### config.mk
export PLATFORM = asap7
export DESIGN_NAME = instr_encoder
export DESIGN_NICKNAME = d
export VERILOG_FILES = /design/src/rtl/instr_encoder.sv
export SDC_FILE = /design/constraint.sdc
export NUM_CORES = 1
export LEC_CHECK = 0
export BUFFER_PORTS_ARGS = -buffer_cell BUFx3_ASAP7_75t_R
export CORE_MARGIN = 1
export CORE_UTILIZATION = 50
export CORNER = TC
export CTS_CLUSTER_SIZE = 28
export DETAILED_ROUTE_END_ITERATION = 7
export GPL_TIMING_DRIVEN = 0
export PLACE_DENSITY = 0.71
export REMOVE_ABC_BUFFERS = 1
export SLEW_MARGIN = 10
export SYNTH_ARGS = -nofsm -noshare
export SYNTH_HDL_FRONTEND = slang
export SYNTH_SLANG_ARGS = --single-unit
### constraint.sdc
# times in ps, capacitances in fF
create_clock -name clk -period 320 [get_ports clk]
set_input_delay 16 -clock clk [delete_from_list [all_inputs] [get_ports clk]]
set_output_delay 16 -clock clk [all_outputs]
set_load 0.5 [all_outputs]
### src/rtl/instr_encoder.sv
// MIPS instruction encoder: mnemonic + fields in, 32-bit word tagged with a running byte address out through a small FIFO.
// Optional build macro INSTR_ENCODER_NOP_FILL_EN: illegal mnemonics emit a NOP word instead of being dropped.
module instr_encoder #(
  parameter int          DEPTH     = 4,
  parameter logic [31:0] BASE_ADDR = 32'h0040_0000
) (
  input  logic                       clk,
  input  logic                       reset,
  input  logic                       Clear,
  input  logic                       InValid,
  output logic                       InReady,
  input  logic [4:0]                 Mnemonic,
  input  logic [4:0]                 Rs,
  input  logic [4:0]                 Rt,
  input  logic [4:0]                 Rd,
  input  logic [4:0]                 Shamt,
  input  logic [15:0]                Imm,
  input  logic [25:0]                Target,
  output logic                       OutValid,
  input  logic                       OutReady,
  output logic [31:0]                OutInstr,
  output logic [31:0]                OutAddr,
  output logic [$clog2(DEPTH):0]     Count,
  output logic                       Illegal
);

  localparam int AW = $clog2(DEPTH);
  localparam int CW = AW + 1;

  // Mnemonic codes
  localparam logic [4:0] MN_ADD  = 5'd0;
  localparam logic [4:0] MN_SUB  = 5'd1;
  localparam logic [4:0] MN_AND  = 5'd2;
  localparam logic [4:0] MN_OR   = 5'd3;
  localparam logic [4:0] MN_NOR  = 5'd4;
  localparam logic [4:0] MN_SLL  = 5'd5;
  localparam logic [4:0] MN_SRL  = 5'd6;
  localparam logic [4:0] MN_JR   = 5'd7;
  localparam logic [4:0] MN_ADDI = 5'd8;
  localparam logic [4:0] MN_ORI  = 5'd9;
  localparam logic [4:0] MN_LUI  = 5'd10;
  localparam logic [4:0] MN_LW   = 5'd11;
  localparam logic [4:0] MN_SW   = 5'd12;
  localparam logic [4:0] MN_BEQ  = 5'd13;
  localparam logic [4:0] MN_BNE  = 5'd14;
  localparam logic [4:0] MN_J    = 5'd15;
  localparam logic [4:0] MN_JAL  = 5'd16;

  // Opcodes and R-type function codes
  localparam logic [5:0] OP_RTYPE = 6'h00;
  localparam logic [5:0] OP_ADDI  = 6'h08;
  localparam logic [5:0] OP_ORI   = 6'h0d;
  localparam logic [5:0] OP_LUI   = 6'h0f;
  localparam logic [5:0] OP_LW    = 6'h23;
  localparam logic [5:0] OP_SW    = 6'h2b;
  localparam logic [5:0] OP_BEQ   = 6'h04;
  localparam logic [5:0] OP_BNE   = 6'h05;
  localparam logic [5:0] OP_J     = 6'h02;
  localparam logic [5:0] OP_JAL   = 6'h03;

  localparam logic [5:0] FN_ADD = 6'h20;
  localparam logic [5:0] FN_SUB = 6'h22;
  localparam logic [5:0] FN_AND = 6'h24;
  localparam logic [5:0] FN_OR  = 6'h25;
  localparam logic [5:0] FN_NOR = 6'h27;
  localparam logic [5:0] FN_SLL = 6'h00;
  localparam logic [5:0] FN_SRL = 6'h02;
  localparam logic [5:0] FN_JR  = 6'h08;

  logic [31:0]   encWord;
  logic          encLegal;
  logic [31:0]   wordIn;
  logic          pushEn;
  logic          wrEn;
  logic          popEn;
  logic [AW-1:0] wrPtr;
  logic [AW-1:0] rdPtr;
  logic [CW-1:0] cnt;
  logic [31:0]   runAddr;
  logic          illegalQ;

  logic [31:0]   instrMem [DEPTH];
  logic [31:0]   addrMem  [DEPTH];

  // Combinational encoder; forced-zero fields never look at their inputs.
  always_comb begin
    encWord  = 32'h0;
    encLegal = 1'b1;
    case (Mnemonic)
      MN_ADD:  encWord = {OP_RTYPE, Rs, Rt, Rd, 5'd0, FN_ADD};
      MN_SUB:  encWord = {OP_RTYPE, Rs, Rt, Rd, 5'd0, FN_SUB};
      MN_AND:  encWord = {OP_RTYPE, Rs, Rt, Rd, 5'd0, FN_AND};
      MN_OR:   encWord = {OP_RTYPE, Rs, Rt, Rd, 5'd0, FN_OR};
      MN_NOR:  encWord = {OP_RTYPE, Rs, Rt, Rd, 5'd0, FN_NOR};
      MN_SLL:  encWord = {OP_RTYPE, 5'd0, Rt, Rd, Shamt, FN_SLL};
      MN_SRL:  encWord = {OP_RTYPE, 5'd0, Rt, Rd, Shamt, FN_SRL};
      MN_JR:   encWord = {OP_RTYPE, Rs, 5'd0, 5'd0, 5'd0, FN_JR};
      MN_ADDI: encWord = {OP_ADDI, Rs, Rt, Imm};
      MN_ORI:  encWord = {OP_ORI, Rs, Rt, Imm};
      MN_LUI:  encWord = {OP_LUI, 5'd0, Rt, Imm};
      MN_LW:   encWord = {OP_LW, Rs, Rt, Imm};
      MN_SW:   encWord = {OP_SW, Rs, Rt, Imm};
      MN_BEQ:  encWord = {OP_BEQ, Rs, Rt, Imm};
      MN_BNE:  encWord = {OP_BNE, Rs, Rt, Imm};
      MN_J:    encWord = {OP_J, Target};
      MN_JAL:  encWord = {OP_JAL, Target};
      default: encLegal = 1'b0;
    endcase
  end

  // Handshakes: a transfer happens on a rising edge where valid and ready are both high.
  // InReady looks only at occupancy and Clear, never at a same-cycle pop.
  assign InReady  = (cnt < CW'(DEPTH)) && !Clear;
  assign OutValid = (cnt != '0);
  assign pushEn   = InValid && InReady;
  assign popEn    = OutValid && OutReady && !Clear;

`ifdef INSTR_ENCODER_NOP_FILL_EN
  assign wrEn   = pushEn;
  assign wordIn = encLegal ? encWord : 32'h0000_0000;
`else
  assign wrEn   = pushEn && encLegal;
  assign wordIn = encWord;
`endif

  // Storage is not reset; the empty-gating on the outputs hides stale entries.
  always_ff @(posedge clk) begin
    if (wrEn) begin
      instrMem[wrPtr] <= wordIn;
      addrMem[wrPtr]  <= runAddr;
    end
  end

  always_ff @(posedge clk or negedge reset) begin
    if (!reset) begin
      cnt      <= '0;
      wrPtr    <= '0;
      rdPtr    <= '0;
      runAddr  <= BASE_ADDR;
      illegalQ <= 1'b0;
    end else if (Clear) begin
      cnt      <= '0;
      wrPtr    <= '0;
      rdPtr    <= '0;
      runAddr  <= BASE_ADDR;
      illegalQ <= 1'b0;
    end else begin
      if (wrEn) begin
        wrPtr   <= wrPtr + AW'(1);
        runAddr <= runAddr + 32'd4;
      end
      if (popEn) begin
        rdPtr <= rdPtr + AW'(1);
      end
      case ({wrEn, popEn})
        2'b10:   cnt <= cnt + CW'(1);
        2'b01:   cnt <= cnt - CW'(1);
        default: cnt <= cnt;
      endcase
      if (pushEn && !encLegal) begin
        illegalQ <= 1'b1;
      end
    end
  end

  assign OutInstr = OutValid ? instrMem[rdPtr] : 32'h0;
  assign OutAddr  = OutValid ? addrMem[rdPtr]  : 32'h0;
  assign Count    = cnt;
  assign Illegal  = illegalQ;

endmodule

# Word level (Yosys, flattened, before mapping)
# Memory sizes are Yosys's and may differ from the RTL's.
# Cells that the tools add are included.
# word_totals
register_bits	40
ramBits	256
in_bits	72
elab_cells	62
memories	2
# memory_table
name	words	word_bits	read_ports	rd_clocked_by_memory_dff	wr	line_no	source
addrMem	4	32	1	0	1	83	logic [31:0] addrMem [DEPTH];
instrMem	4	32	1	0	1	82	logic [31:0] instrMem [DEPTH];
# classes
add_sub_neg	5
n_lt_le_gt_ge	1
n_eq_ne	18
muxes	16
n_reduce_logical	15
# ops
op	count
$pmux 32 s17	1
$mux 32	4
$eq 5x4->1 const B	8
$add 32x3->32 const B	1
$eq 5x3->1 const B	4
$reduce_or 17->1	1
$eq 5x2->1 const B	2
$mux 2	4
$logic_and 1x1->1	6
$pmux 3 s2	1
$reduce_bool 2->1	3
$reduce_bool 3->1	2
$eq 5x1->1 const B	1
$eq 5x5->1 const B	1
$logic_not 5->1	1
$mux 1	5
$add 2x1->2 const B	2
$add 3x1->3 const B	1
$lt 3x3->1 const B	1
$mux 3	1
$sub 3x1->3 const B	1
$eq 2x1->1 const B	1
$eq 2x2->1 const B	1
$logic_not 1->1	2

# Logic depth before layout (Yosys ltp)
# Gate-level depths: netlist (run 1).
# depth
depth_word	7
ltp_mapped	8
mapped_depth_nobuf	5

# Least setup slack after synthesis (run 1)
# Ideal clock, no wire load.
# synth_path
kind	reg2reg
startpoint	register runAddr[6]
endpoint	register runAddr[18]
t_arrival_ps	288.8
setup_slack_ps	12.5
stages_incl_launch_ff	8
synth_period_minus_slack_ps	307.5
path_cell_list	DFFASRHQNx1 > BUFx6f > OR5x1 > AO21x2 > OR4x1 > BUFx6f > XOR2x2 > AND2x2
# synth_via
elab_chain_cells	3
# synth_lines
element	line_no	source
start: declaration	79	logic [31:0] runAddr;
start signal: assignment	150	runAddr <= runAddr + 32'd4;
$add 32x3->32	150	
$mux 32	148	if (wrEn) begin
$mux 32	141	end else if (Clear) begin
# Every way passes these cells. The select of a mux whose other input is x is not followed.
# A chain may end at the register's enable or synchronous reset.

# Worst setup path in the final report (run 1)
# layout_path
startpoint	register rdPtr[0]
endpoint	output port OutAddr[2]
# layout_via
elab_chain_cells	2
# layout_lines
element	line_no	source
start: declaration	77	logic [AW-1:0] rdPtr;
start signal: assignment	153	rdPtr <= rdPtr + AW'(1);
$mem_v2 4x32	n/a	
$mux 32	167	assign OutAddr = OutValid ? addrMem[rdPtr] : 32'h0;
end: declaration	22	output logic [31:0] OutAddr,
# Every way passes these cells.

==> summary.txt, run 1 <==
Power and ir drop
  • Power per Cell Area: 13370 nW/um2
  • P_sw: 0.0009794 W
  • Overall power: 0.003513 W
  • Sw frac: 27.88%
  • Max IR drop VDD: 4476 uV
  • Clk network pwr share: 23.6%
  • Design internal power: 0.002533 W
  • Reg power frac: 39.9%
  • Pleak: 287.1 nW
  • Comb pwr share: 36.5%

Setup path
  • Max incr delay on CP: 63 ps
  • Startpoint Class: flip-flop
  • R2r startpoint: Count[2]
  • Crit path kind: flip-flop to output pin
  • Crit-path max FO: 6
  • Top delay family on crit path: buffers and inverters
  • CP arrival: 353 ps
  • Most used cell, CP: BUFx12f
  • R2R cell count: 9
  • Critical path required time: 304 ps
  • Buf/Inv on CP: 6
  • R2R setup slack: -3 ps
  • Critical-path cell list: BUFx6f -> BUFx12f -> BUFx12f -> BUFx12f -> BUFx12f -> NAND2x2 -> OA211x2 -> OA21x2 -> BUFx3
  • Reg2reg end: instrMem[3][8]
  • Crit. End Element: output pin
  • Slowest-stage cell, CP: DFFASRHQNx1

Routing
  • Via density per instance: 7.263
  • Post-Route WL: 4758 um
  • DR pass1 iterations: 4
  • Remaining antenna violation count after routing: 0
  • DRT iter0 DRCs: 324
  • DR vias: 15819
  • Drt drc: 0
  • Drt wl/cell: 2.185 um

Placed design
  • Final HPWL DP: 2971 um
  • I/O Buffers: 138
  • DP Area: 224.7 um2
  • Gpl congestion: 0.5295
  • Cells after DPL: 1844
  • Setup Slack @ Placement: -134.3 ps

Synthesis
  • Synth top cells by count: 307 x NAND2x1, 244 x DFFHQNx1, 231 x OA21x2
  • Yosys Warn Count: 1
  • Yosys top cell area share: 34.47%
  • Count leader, synth: NAND2x1
  • Asr flop ratio synth: 13.48%
  • Mapped Avg Cell Area: 0.1299 um2
  • Synth area leaders: DFFHQNx1 34%, NAND2x1 13%, OA21x2 11%
  • Yosys reg bits: 282
  • Register area share after synthesis: 41.45%
  • Main synth FF type: DFFHQNx1
  • Post-Synthesis Cells: 1589
  • Mapped Area: 206.4 um2
  • Yosys top cell by area: DFFHQNx1
  • Yosys cell types: 37

GRT
  • Pin count of the biggest net entering global routing: 39
  • GR Util All Layers: 11.18%
  • Grt ovf: 0
  • First-pass GRT wire length: 7308 um
  • Vias in the first global route: 14324

Floorplan
  • Core region area: 404.6 um2
  • Io pins: 142
  • Initial Util: 51.02%
  • Die area: 498.0 um2
  • DIE WIDTH: 22.32 um
  • Die height: 22.32 um
  • Row count: 74

Timing
  • Final Skew: 8.367 ps
  • Final setup margin: -49.49 ps
  • # setup viols final: 64
  • Final Max Tran Viols: 0
  • WHS: 7.867 ps
  • Part of the cycle the worst path needs: 115.5%
  • Crit path time final: 369.5 ps
  • Fin. Hold Viols: 0
  • RSZ-0062 raised after global routing: yes
  • Peak Freq: 2.706 GHz
  • Slew headroom: 45.12%
  • Measured slew at the worst slew-check pin: 175.6 ps

Clock network
  • CTS sink cnt: 282
  • Clock transition at path regs: 16 ps
  • Worst-Skew Late Latency: 97 ps
  • CTS max path bufs: 3
  • H-tree Lvls: 2
  • CTS Root Cell: BUFx4
  • CTS tree: done
  • Num CTS Buffers: 36

Min path
  • Hold Path Class: primary input to flip-flop
  • Hold Path End: instrMem[0][9]
  • Min-delay src: Target[9]
  • Hold path depth: 5

Finish
  • Final net count: 2081
  • Non-Filler Instances: 2178
  • Ant diodes: 0
  • Share of layout cells above drive strength 1: 52.76%
  • Area grow syn2layout: 27.31%
  • Fill cell count: 2043
  • Design Area, Final: 262.8 um2

Run status
  • Failing checks: setup timing
  • Status: finished, violations left

Run
  • Max Cap Viol: 0
repair_timing:
item                       CTS  global route
pin swaps                   27            19
hold endpoints to repair   167             4
setup endpoints to repair  260           142
gates cloned                14             8
setup buffers               66            26
hold buffers               170             1
gates resized for setup     89            51
layout make-up:
type / count / area [um2] / area share [%]
Timing Repair inverter: 2 / 0.2624 / 0.09987
Clock buffer: 58 / 8.048 / 3.063
Clock inverter: 1 / 0.07290 / 0.02774
Sequential cell: 282 / 85.56 / 32.56
Tap cell: 148 / 4.316 / 1.642
Multi-Input combinational cell: 1019 / 105.0 / 39.95
Timing Repair Buffer: 484 / 51.32 / 19.53
Inverter: 143 / 6.430 / 2.447
Tie cell: 41 / 1.793 / 0.6825
worst reg2reg max path: stages (launching register included):
cell and delay, ps:
DFFASRHQNx1 61, BUFx3 22, INVx2 7, OR3x2 42, BUFx6f 24, OR4x1 39, BUFx10 29, BUFx12f 27
NAND2x1 32, OA21x2 23
cell families after synthesis:
| logic type | share of synthesized area [%] |
|---|---|
| flops | 41.45 |
| other cells | 0.04238 |
| buf+inv | 8.448 |
| fa+ha+maj | 0.06357 |
| xor+xnor | 1.243 |
| compound gates | 26.95 |
| simple gates | 21.81 |
placed cells by master (no fill, tap or decap), types with 12 or more instances in the layout:
cell type and instances:
INVx1 140, BUFx12f 41, OAI21x1 12, OR3x1 20
TIEHIx1 38, AND3x1 13, NAND2x2 22, DFFHQNx1 244
BUFx3 199, OA21x2 231, AND2x2 91, BUFx8 32
OA211x2 126, OR4x1 18, AOI22x1 15, AO21x1 21
NAND2x1 285, DFFASRHQNx1 38, BUFx6f 51, BUFx4f 14
BUFx2 186, AOI21x1 63
flip-flops by register name (all words and copies together), names as in the netlist:
name      flops
Illegal       1
instrMem    124
rdPtr         2
wrPtr         2
runAddr      30
addrMem     120
Count         3
worst max path at each step:
| stage | start | endpoint | slack [ps] | cells past startpoint |
|---|---|---|---|---|
| 3_5_place_dp | Clear | addrMem[3][16] | -134 | 8 |
| 5_1_grt | rdPtr[0] | OutInstr[21] | -66 | 9 |
| 3_3_place_gp | rdPtr[0] | OutAddr[20] | -909 | 3 |
| 2_1_floorplan | rdPtr[0] | OutAddr[10] | -687 | 2 |
| 6_report | rdPtr[0] | OutAddr[2] | -49 | 9 |
| 4_1_cts | rdPtr[0] | OutInstr[3] | -49 | 9 |
power groups by stage:
stage | clock, W | combinational, W | sequential (W)
6_report | 0.000828 | 0.00128 | 0.00140
3_3_place_gp | 0 | 0.000833 | 0.00147
3_5_place_dp | 0 | 0.00104 | 0.00143
4_1_cts | 0.000835 | 0.00125 | 0.00140
5_1_grt | 0.000871 | 0.00134 | 0.00141
2_1_floorplan | 0 | 0.000681 | 0.00147
layer usage:
layer | GRT usage (%) | wire length, um | vias to the layer above
M5 | 3.014 | 174 | 0
M1 | - | - | 6132
M3 | 22.85 | 2327 | 947
M2 | 26.31 | 1802 | 8565
M4 | 2.224 | 454 | 175
M6 | 0 | 0 | 0
M7 | 0 | 0 | -
stage by stage:
stage          setup TNS [ps]  util, %
4_1_cts                 -2326    63.64
2_1_floorplan          -85785        -
3_5_place_dp           -20381    55.53
5_1_grt                 -3344    64.95
6_report                -2338    64.95
3_3_place_gp          -131675    52.72
Note: power is estimated with default switching activity, not from simulation.
==> inputs of run 2 (changes only) <==
--- a/config.mk
+++ b/config.mk
@@ -6,13 +6,15 @@
 export NUM_CORES = 1
 export LEC_CHECK = 0
 export BUFFER_PORTS_ARGS = -buffer_cell BUFx3_ASAP7_75t_R
+export CELL_PAD_IN_SITES_DETAIL_PLACEMENT = 2
+export CELL_PAD_IN_SITES_GLOBAL_PLACEMENT = 2
 export CORE_MARGIN = 1
-export CORE_UTILIZATION = 50
+export CORE_UTILIZATION = 40
 export CORNER = TC
 export CTS_CLUSTER_SIZE = 28
 export DETAILED_ROUTE_END_ITERATION = 7
 export GPL_TIMING_DRIVEN = 0
-export PLACE_DENSITY = 0.71
+export PLACE_DENSITY_LB_ADDON = 0.1
 export REMOVE_ABC_BUFFERS = 1
 export SLEW_MARGIN = 10
 export SYNTH_ARGS = -nofsm -noshare
==> run 2 against run 1 <==
The flow still finishes with violations (setup timing). First-iteration DRC count shrank 16%. Critical path depth is the same. Sequential power is essentially flat. Highest routed layer unchanged.
==> summary.txt, run 2 (same netlist as run 1, synthesis figures left out) <==
Floorplan
  • DIE WIDTH: 24.72 um (+11%)
  • Die height: 24.72 um (+11%)
  • Io pins: 142 (unchanged)
  • Core region area: 508.3 um2 (+26%)
  • Row count: 83 (+12%)
  • Initial Util: 40.61% (-10 points)
  • Die area: 610.9 um2 (+23%)

Power and ir drop
  • Reg power frac: 39.7% (-0.2 points)
  • Clk network pwr share: 23.6% (about the same)
  • P_sw: 0.001010 W (+3.1%)
  • Pleak: 285.2 nW (-0.69%)
  • Comb pwr share: 36.8% (+0.3 points)
  • Power per Cell Area: 13580 nW/um2 (+1.6%)
  • Sw frac: 28.62% (+0.74 points)
  • Max IR drop VDD: 5426 uV (+21%)
  • Design internal power: 0.002519 W (-0.56%)

Finish
  • Area grow syn2layout: 25.87%
  • Most frequent cells in the layout: 301 x NAND2x1, 244 x DFFHQNx1, 231 x OA21x2, 192 x BUFx3, 152 x BUFx2
  • Final net count: 2039 (-2.0%)
  • Most flops, register: instrMem
  • Share of layout cells above drive strength 1: 50.73% (-2.0 points)
  • Leading registers by flop count: instrMem x124, addrMem x120, runAddr x30
  • Ant diodes: 0 (unchanged)
  • Max reg flops: 124 (unchanged)
  • Most common cell after layout, fill and taps aside: NAND2x1
  • Design Area, Final: 259.8 um2 (-1.1%)

Placed design
  • Gpl congestion: 0.5312 (+0.32%)
  • DP Area: 225.6 um2 (+0.39%)
  • Setup Slack @ Placement: -130.6 ps (+3.691 ps)
  • Final HPWL DP: 3497 um (+18%)
  • I/O Buffers: 138 (unchanged)

Routing
  • Drt wl/cell: 2.575 um (+18%)
  • Remaining antenna violation count after routing: 0 (unchanged)
  • DR vias: 15754 (-0.41%)
  • Drt drc: 0 (unchanged)
  • Post-Route WL: 5524 um (+16%)
  • DRT iter0 DRCs: 271 (-16%)
  • Top Metal Used: M5
  • M3 wire length: 2857 um (+23%)
  • DR pass1 iterations: 4 (unchanged)
  • DRT M2 WL: 2276 um (+26%)
  • Via density per instance: 7.345 (+1.1%)
  • M4 WL post-DR: 246 um (-46%)

Timing
  • Fin. Hold Viols: 0 (unchanged)
  • Final Max Tran Viols: 0 (unchanged)
  • RSZ-0062 raised after global routing: yes
  • Measured slew at the worst slew-check pin: 191.2 ps (+15.63 ps)
  • Final Skew: 7.121 ps (-1.246 ps)
  • # setup viols final: 61 (-4.7%)
  • Crit path time final: 360.3 ps (-9.158 ps)
  • Peak Freq: 2.775 GHz (+2.5%)
  • Slew headroom: 40.24% (-4.9 points)
  • Part of the cycle the worst path needs: 112.6% (-2.9 points)
  • Final setup margin: -40.33 ps (+9.158 ps)

Clock network
  • H-tree Lvls: 1 (-1)
  • CTS Root Cell: BUFx8
  • Num CTS Buffers: 18 (-50%)
  • Clock transition at path regs: 16 ps (about the same)
  • CTS max path bufs: 3 (unchanged)
  • CTS tree: done
  • Worst-Skew Late Latency: 88 ps (-9 ps)
  • CTS sink cnt: 282 (unchanged)

Run status
  • Failing checks: setup timing
  • Status: finished, violations left

Setup path
  • Crit-path max FO: 8 (+2)
  • Crit path kind: flip-flop to output pin
  • Startpoint Class: flip-flop
  • Critical path required time: 304 ps (about the same)
  • CP arrival: 344 ps (-9 ps)
  • Crit. End Element: output pin

GRT
  • Grt ovf: 0 (unchanged)
  • First-pass GRT wire length: 8356 um (+14%)
  • Vias in the first global route: 15323 (+7.0%)
  • GR Util All Layers: 10.58% (-0.60 points)
  • Pin count of the biggest net entering global routing: 39 (unchanged)

Run
  • Max Cap Viol: 0 (unchanged)

Min path
  • Hold Path Class: primary input to async pin
run 2: repair_timing:
item                       CTS  global route
pin swaps                   44            43
hold endpoints to repair   163             7
setup buffers               65            21
hold buffers               144             3
resized for setup           81            38
setup endpoints to repair  283           101
cloned                      18             2
run 2: path summary, 6_finish.rpt:
kind,startpoint,end,slack [ps],depth (start not counted)
worst max-delay path,rdPtr[0],OutAddr[5],-40,9
worst min register to register,instrMem[3][2],instrMem[3][2],53,1
worst min-delay path,reset,runAddr[5],4,4
max in group asynchronous,reset,runAddr[22],221,4
min in group clk,Target[5],instrMem[3][5],4,4
worst max register to register,runAddr[8],runAddr[19],6,6
run 2: per-stage QoR:
stage	utilization (%)	total power, W	TNS [ps]	hold WS [ps]	std cells
floorplan	-	0.002151	-85785	-10.67	1485
global placement	42.07	0.002299	-137853	38.15	1789
detailed placement	44.38	0.002485	-19678	38.76	1864
CTS	50.40	0.003505	-1913	0.04033	2123
global route	51.12	0.003641	-2508	0.4690	2145
finish	51.12	0.003529	-1856	3.643	2145
run 2: critical path, stage by stage (launching register included):
cell         delay, ps
DFFASRHQNx1         65
BUFx6f              26
BUFx12f             19
BUFx12f             17
BUFx12f             17
BUFx12f             20
NAND2x1              9
OA211x2             35
OA21x2              24
BUFx3               17
run 2: final cells by class:
| type | instances | area [um2] |
|---|---|---|
| Tap cell | 166 | 4.841 |
| Inverter | 143 | 6.430 |
| Fill cell | 3336 | 248.5 |
| Clock inverter | 2 | 0.4228 |
| Clock buffer | 30 | 6.940 |
| Tie cell | 41 | 1.793 |
| Timing Repair Buffer | 462 | 49.86 |
| Multi-Input combinational cell | 1019 | 104.0 |
| Sequential cell | 282 | 85.56 |
run 2: power by group through the flow:
stage / logic [W] / registers, W / clock network (W)
final: 0.00130 / 0.00140 / 0.000832
after global routing: 0.00136 / 0.00141 / 0.000870
after CTS: 0.00126 / 0.00140 / 0.000842
after detailed placement: 0.00105 / 0.00143 / 0
after global placement: 0.000830 / 0.00147 / 0
after floorplan: 0.000681 / 0.00147 / 0
run 2: layer usage:
metal / up-vias / track usage (%)
M1: 6039 / -
M2: 9093 / 24.41
M3: 503 / 23.16
M4: 119 / 1.463
M5: 0 / 2.026
M6: 0 / 0
M7: - / 0
==> inputs of run 3 (changes only) <==
--- a/config.mk
+++ b/config.mk
@@ -9,7 +9,7 @@
 export CELL_PAD_IN_SITES_DETAIL_PLACEMENT = 2
 export CELL_PAD_IN_SITES_GLOBAL_PLACEMENT = 2
 export CORE_MARGIN = 1
-export CORE_UTILIZATION = 40
+export CORE_UTILIZATION = 36
 export CORNER = TC
 export CTS_CLUSTER_SIZE = 28
 export DETAILED_ROUTE_END_ITERATION = 7
==> constraint.sdc (replaced) <==
# times in ps, capacitances in fF
create_clock -name clk -period 290 [get_ports clk]
set_input_delay 14.5 -clock clk [delete_from_list [all_inputs] [get_ports clk]]
set_output_delay 14.5 -clock clk [all_outputs]
set_load 0.5 [all_outputs]
==> run 3 against run 2 <==
The run still ends with setup timing unresolved. Worst setup slack got worse by 30 ps. Clock power rose by 11%. Core utilization fell by 1.0 points. Final cell count rose by 4.0%. Routed wire length rose by 12%. Final area rose by 9.4%. Worst hold slack improved by 0.99 ps. Die area rose by 10%. Non-clock buffer count rose by 75. Register-to-register slack got worse by 68 ps.
==> summary.txt, run 3 (same netlist as run 1, synthesis figures left out) <==
Routing
  • DR pass1 iterations: 4 (unchanged)
  • M4 WL post-DR: 266 um (+8.1%)
  • DRT M2 WL: 2548 um (+12%)
  • Via density per instance: 7.282 (-0.85%)
  • DRT iter0 DRCs: 184 (-32%)
  • Post-Route WL: 6197 um (+12%)
  • M3 wire length: 3229 um (+13%)
  • Drt drc: 0 (unchanged)
  • DR vias: 16246 (+3.1%)
  • Drt wl/cell: 2.778 um (+7.9%)
  • Remaining antenna violation count after routing: 0 (unchanged)

Finish
  • Final net count: 2115 (+3.7%)
  • Max reg flops: 124 (unchanged)
  • Most frequent cells in the layout: 244 x DFFHQNx1, 231 x OA21x2, 196 x BUFx3, 195 x NAND2x1, 143 x BUFx2
  • Area grow syn2layout: 37.64%
  • Most common cell after layout, fill and taps aside: DFFHQNx1
  • Non-Filler Instances: 2231 (+4.0%)
  • Ant diodes: 0 (unchanged)
  • Leading registers by flop count: instrMem x124, addrMem x120, runAddr x30
  • Most flops, register: instrMem
  • Share of layout cells above drive strength 1: 57.86% (+7.1 points)
  • Design Area, Final: 284.1 um2 (+9.4%)

Min path
  • Min-delay src: InValid
  • Hold Path End: Illegal
  • Hold Path Class: primary input to flip-flop
  • Hold path depth: 5

Clock network
  • Clock transition at path regs: 16 ps (about the same)
  • CTS max path bufs: 3 (unchanged)
  • H-tree Lvls: 1 (unchanged)
  • CTS sink cnt: 282 (unchanged)
  • CTS Root Cell: BUFx8
  • Num CTS Buffers: 18 (unchanged)
  • Worst-Skew Late Latency: 90 ps (+3 ps)
  • CTS tree: done

Placed design
  • Cells after DPL: 1877 (+0.70%)
  • Setup Slack @ Placement: -160.1 ps (-29.56 ps)
  • Gpl congestion: 0.5262 (-0.94%)
  • I/O Buffers: 138 (unchanged)
  • Final HPWL DP: 3583 um (+2.5%)
  • DP Area: 226.3 um2 (+0.32%)

Timing
  • Measured slew at the worst slew-check pin: 188.6 ps (-2.656 ps)
  • Slew headroom: 41.07% (+0.83 points)
  • Crit path time final: 360.4 ps
  • Final setup margin: -70.38 ps (-30.04 ps)
  • Fin. Hold Viols: 0 (unchanged)
  • Final Skew: 9.740 ps (+2.618 ps)
  • RSZ-0062 raised after global routing: yes
  • Final Max Tran Viols: 0 (unchanged)
  • Peak Freq: 2.775 GHz
  • # setup viols final: 267 (+340%)
  • Part of the cycle the worst path needs: 124.3%

Power and ir drop
  • Power per Cell Area: 14310 nW/um2 (+5.4%)
  • Pleak: 342.8 nW (+20%)
  • Max IR drop VDD: 4708 uV (-13%)

GRT
  • Vias in the first global route: 16243 (+6.0%)
  • Grt ovf: 0 (unchanged)
  • Pin count of the biggest net entering global routing: 39 (unchanged)
  • GR Util All Layers: 10.63% (+0.053 points)
  • First-pass GRT wire length: 9081 um (+8.7%)

Run
  • Max Cap Viol: 0 (unchanged)

Floorplan
  • Initial Util: 36.40% (-4.2 points)
  • Io pins: 142 (unchanged)
  • Core region area: 567.1 um2 (+12%)
  • Die area: 673.1 um2 (+10%)
  • Row count: 88 (+6.0%)
  • Die height: 25.94 um (+5.0%)
  • DIE WIDTH: 25.94 um (+5.0%)

Setup path
  • R2R cell count: 10 (+4)
  • Reg2reg end: instrMem[0][6]
  • Critical-path cell list: BUFx6f -> BUFx12f -> BUFx12f -> BUFx12f -> NAND2x2 -> OA211x2 -> OA21x2 -> BUFx3
  • Most used cell, CP: BUFx12f
  • R2r startpoint: Count[2]
  • Critical path required time: 276 ps (-28 ps)
  • R2R setup slack: -62 ps (-68 ps)
  • Crit path kind: flip-flop to output pin
  • Startpoint Class: flip-flop
  • Crit-path max FO: 6 (-2)
  • Max incr delay on CP: 74 ps (+9 ps)
  • Slowest-stage cell, CP: DFFASRHQNx1
  • Crit. End Element: output pin
  • CP arrival: 346 ps (+2 ps)

Run status
  • Failing checks: setup timing
  • Status: finished, violations left
## run 3: changes by cell type in the layout (fill, tap and decap cells not counted), moves of 4 or more
cell | before | now
NAND2x2 | 6 | 112
BUFx10 | 8 | 2
BUFx3 | 192 | 196
BUFx6f | 67 | 87
NAND2x1 | 301 | 195
BUFx4 | 2 | 6
BUFx2 | 152 | 143
BUFx12f | 37 | 96
## run 3: cell type report
cell class                      count  area (um2)
Timing Repair inverter              1      0.1021
Tap cell                          176       5.132
Tie cell                           41       1.793
Timing Repair Buffer              537       67.51
Multi-Input combinational cell   1019       110.4
Fill cell                        3536       283.0
Clock buffer                       28       6.867
Sequential cell                   282       85.56
Inverter                          143       6.386
Clock inverter                      4      0.3353
## run 3: repair_timing
| action | in CTS | in global routing |
|---|---|---|
| hold buffers | 136 | 0 |
| resized for setup | 295 | 107 |
| endpoints found under the hold margin | 165 | 0 |
| setup endpoints to repair | 313 | 281 |
| setup buffers | 138 | 33 |
| pin swaps | 49 | 36 |
| cloned | 30 | 3 |
## run 3: metrics by stage
stage	total power [W]	utilization [%]	hold slack, ps	setup TNS [ps]
2_1_floorplan	0.002356	-	-12.17	-95143
3_3_place_gp	0.002498	37.76	37.33	-149681
3_5_place_dp	0.002751	39.90	36.38	-29473
4_1_cts	0.004038	49.00	0.2318	-10631
5_1_grt	0.004192	50.10	2.259	-14119
6_report	0.004066	50.10	4.637	-11927
## run 3: worst max-delay path: cells and delay by family, from the launching register on
kind / cells / cell delay, ps
flops: 1 / 74
buf+inv: 5 / 106
compound gates: 2 / 62
simple gates: 1 / 8
## run 3: how the worst max path moves through the flow
stage / start / end / depth (start not counted)
floorplan: rdPtr[0] / OutAddr[10] / 2
global placement: rdPtr[0] / OutAddr[19] / 3
detailed placement: Clear / addrMem[3][26] / 8
CTS: rdPtr[0] / OutAddr[6] / 8
global route: rdPtr[0] / OutInstr[23] / 8
finish: rdPtr[0] / OutInstr[7] / 8
## run 3: routing by layer
| metal | share of wire [%] | vias to the layer above | GRT usage, % |
|---|---|---|---|
| M4 | 4.3 | 145 | 1.548 |
| M3 | 52 | 510 | 23.55 |
| M7 | 0 | - | 0 |
| M2 | 41 | 9400 | 24.11 |
| M5 | 2.5 | 0 | 1.886 |
| M6 | 0 | 0 | 0 |
| M1 | - | 6191 | - |
## run 3: report_power, final
group	total (W)	internal, W	switching, W
logic	0.00156	0.000974	0.000587
registers	0.00158	0.00141	0.000168
clock network	0.000927	0.000495	0.000432
total	0.00407	0.00288	0.00119
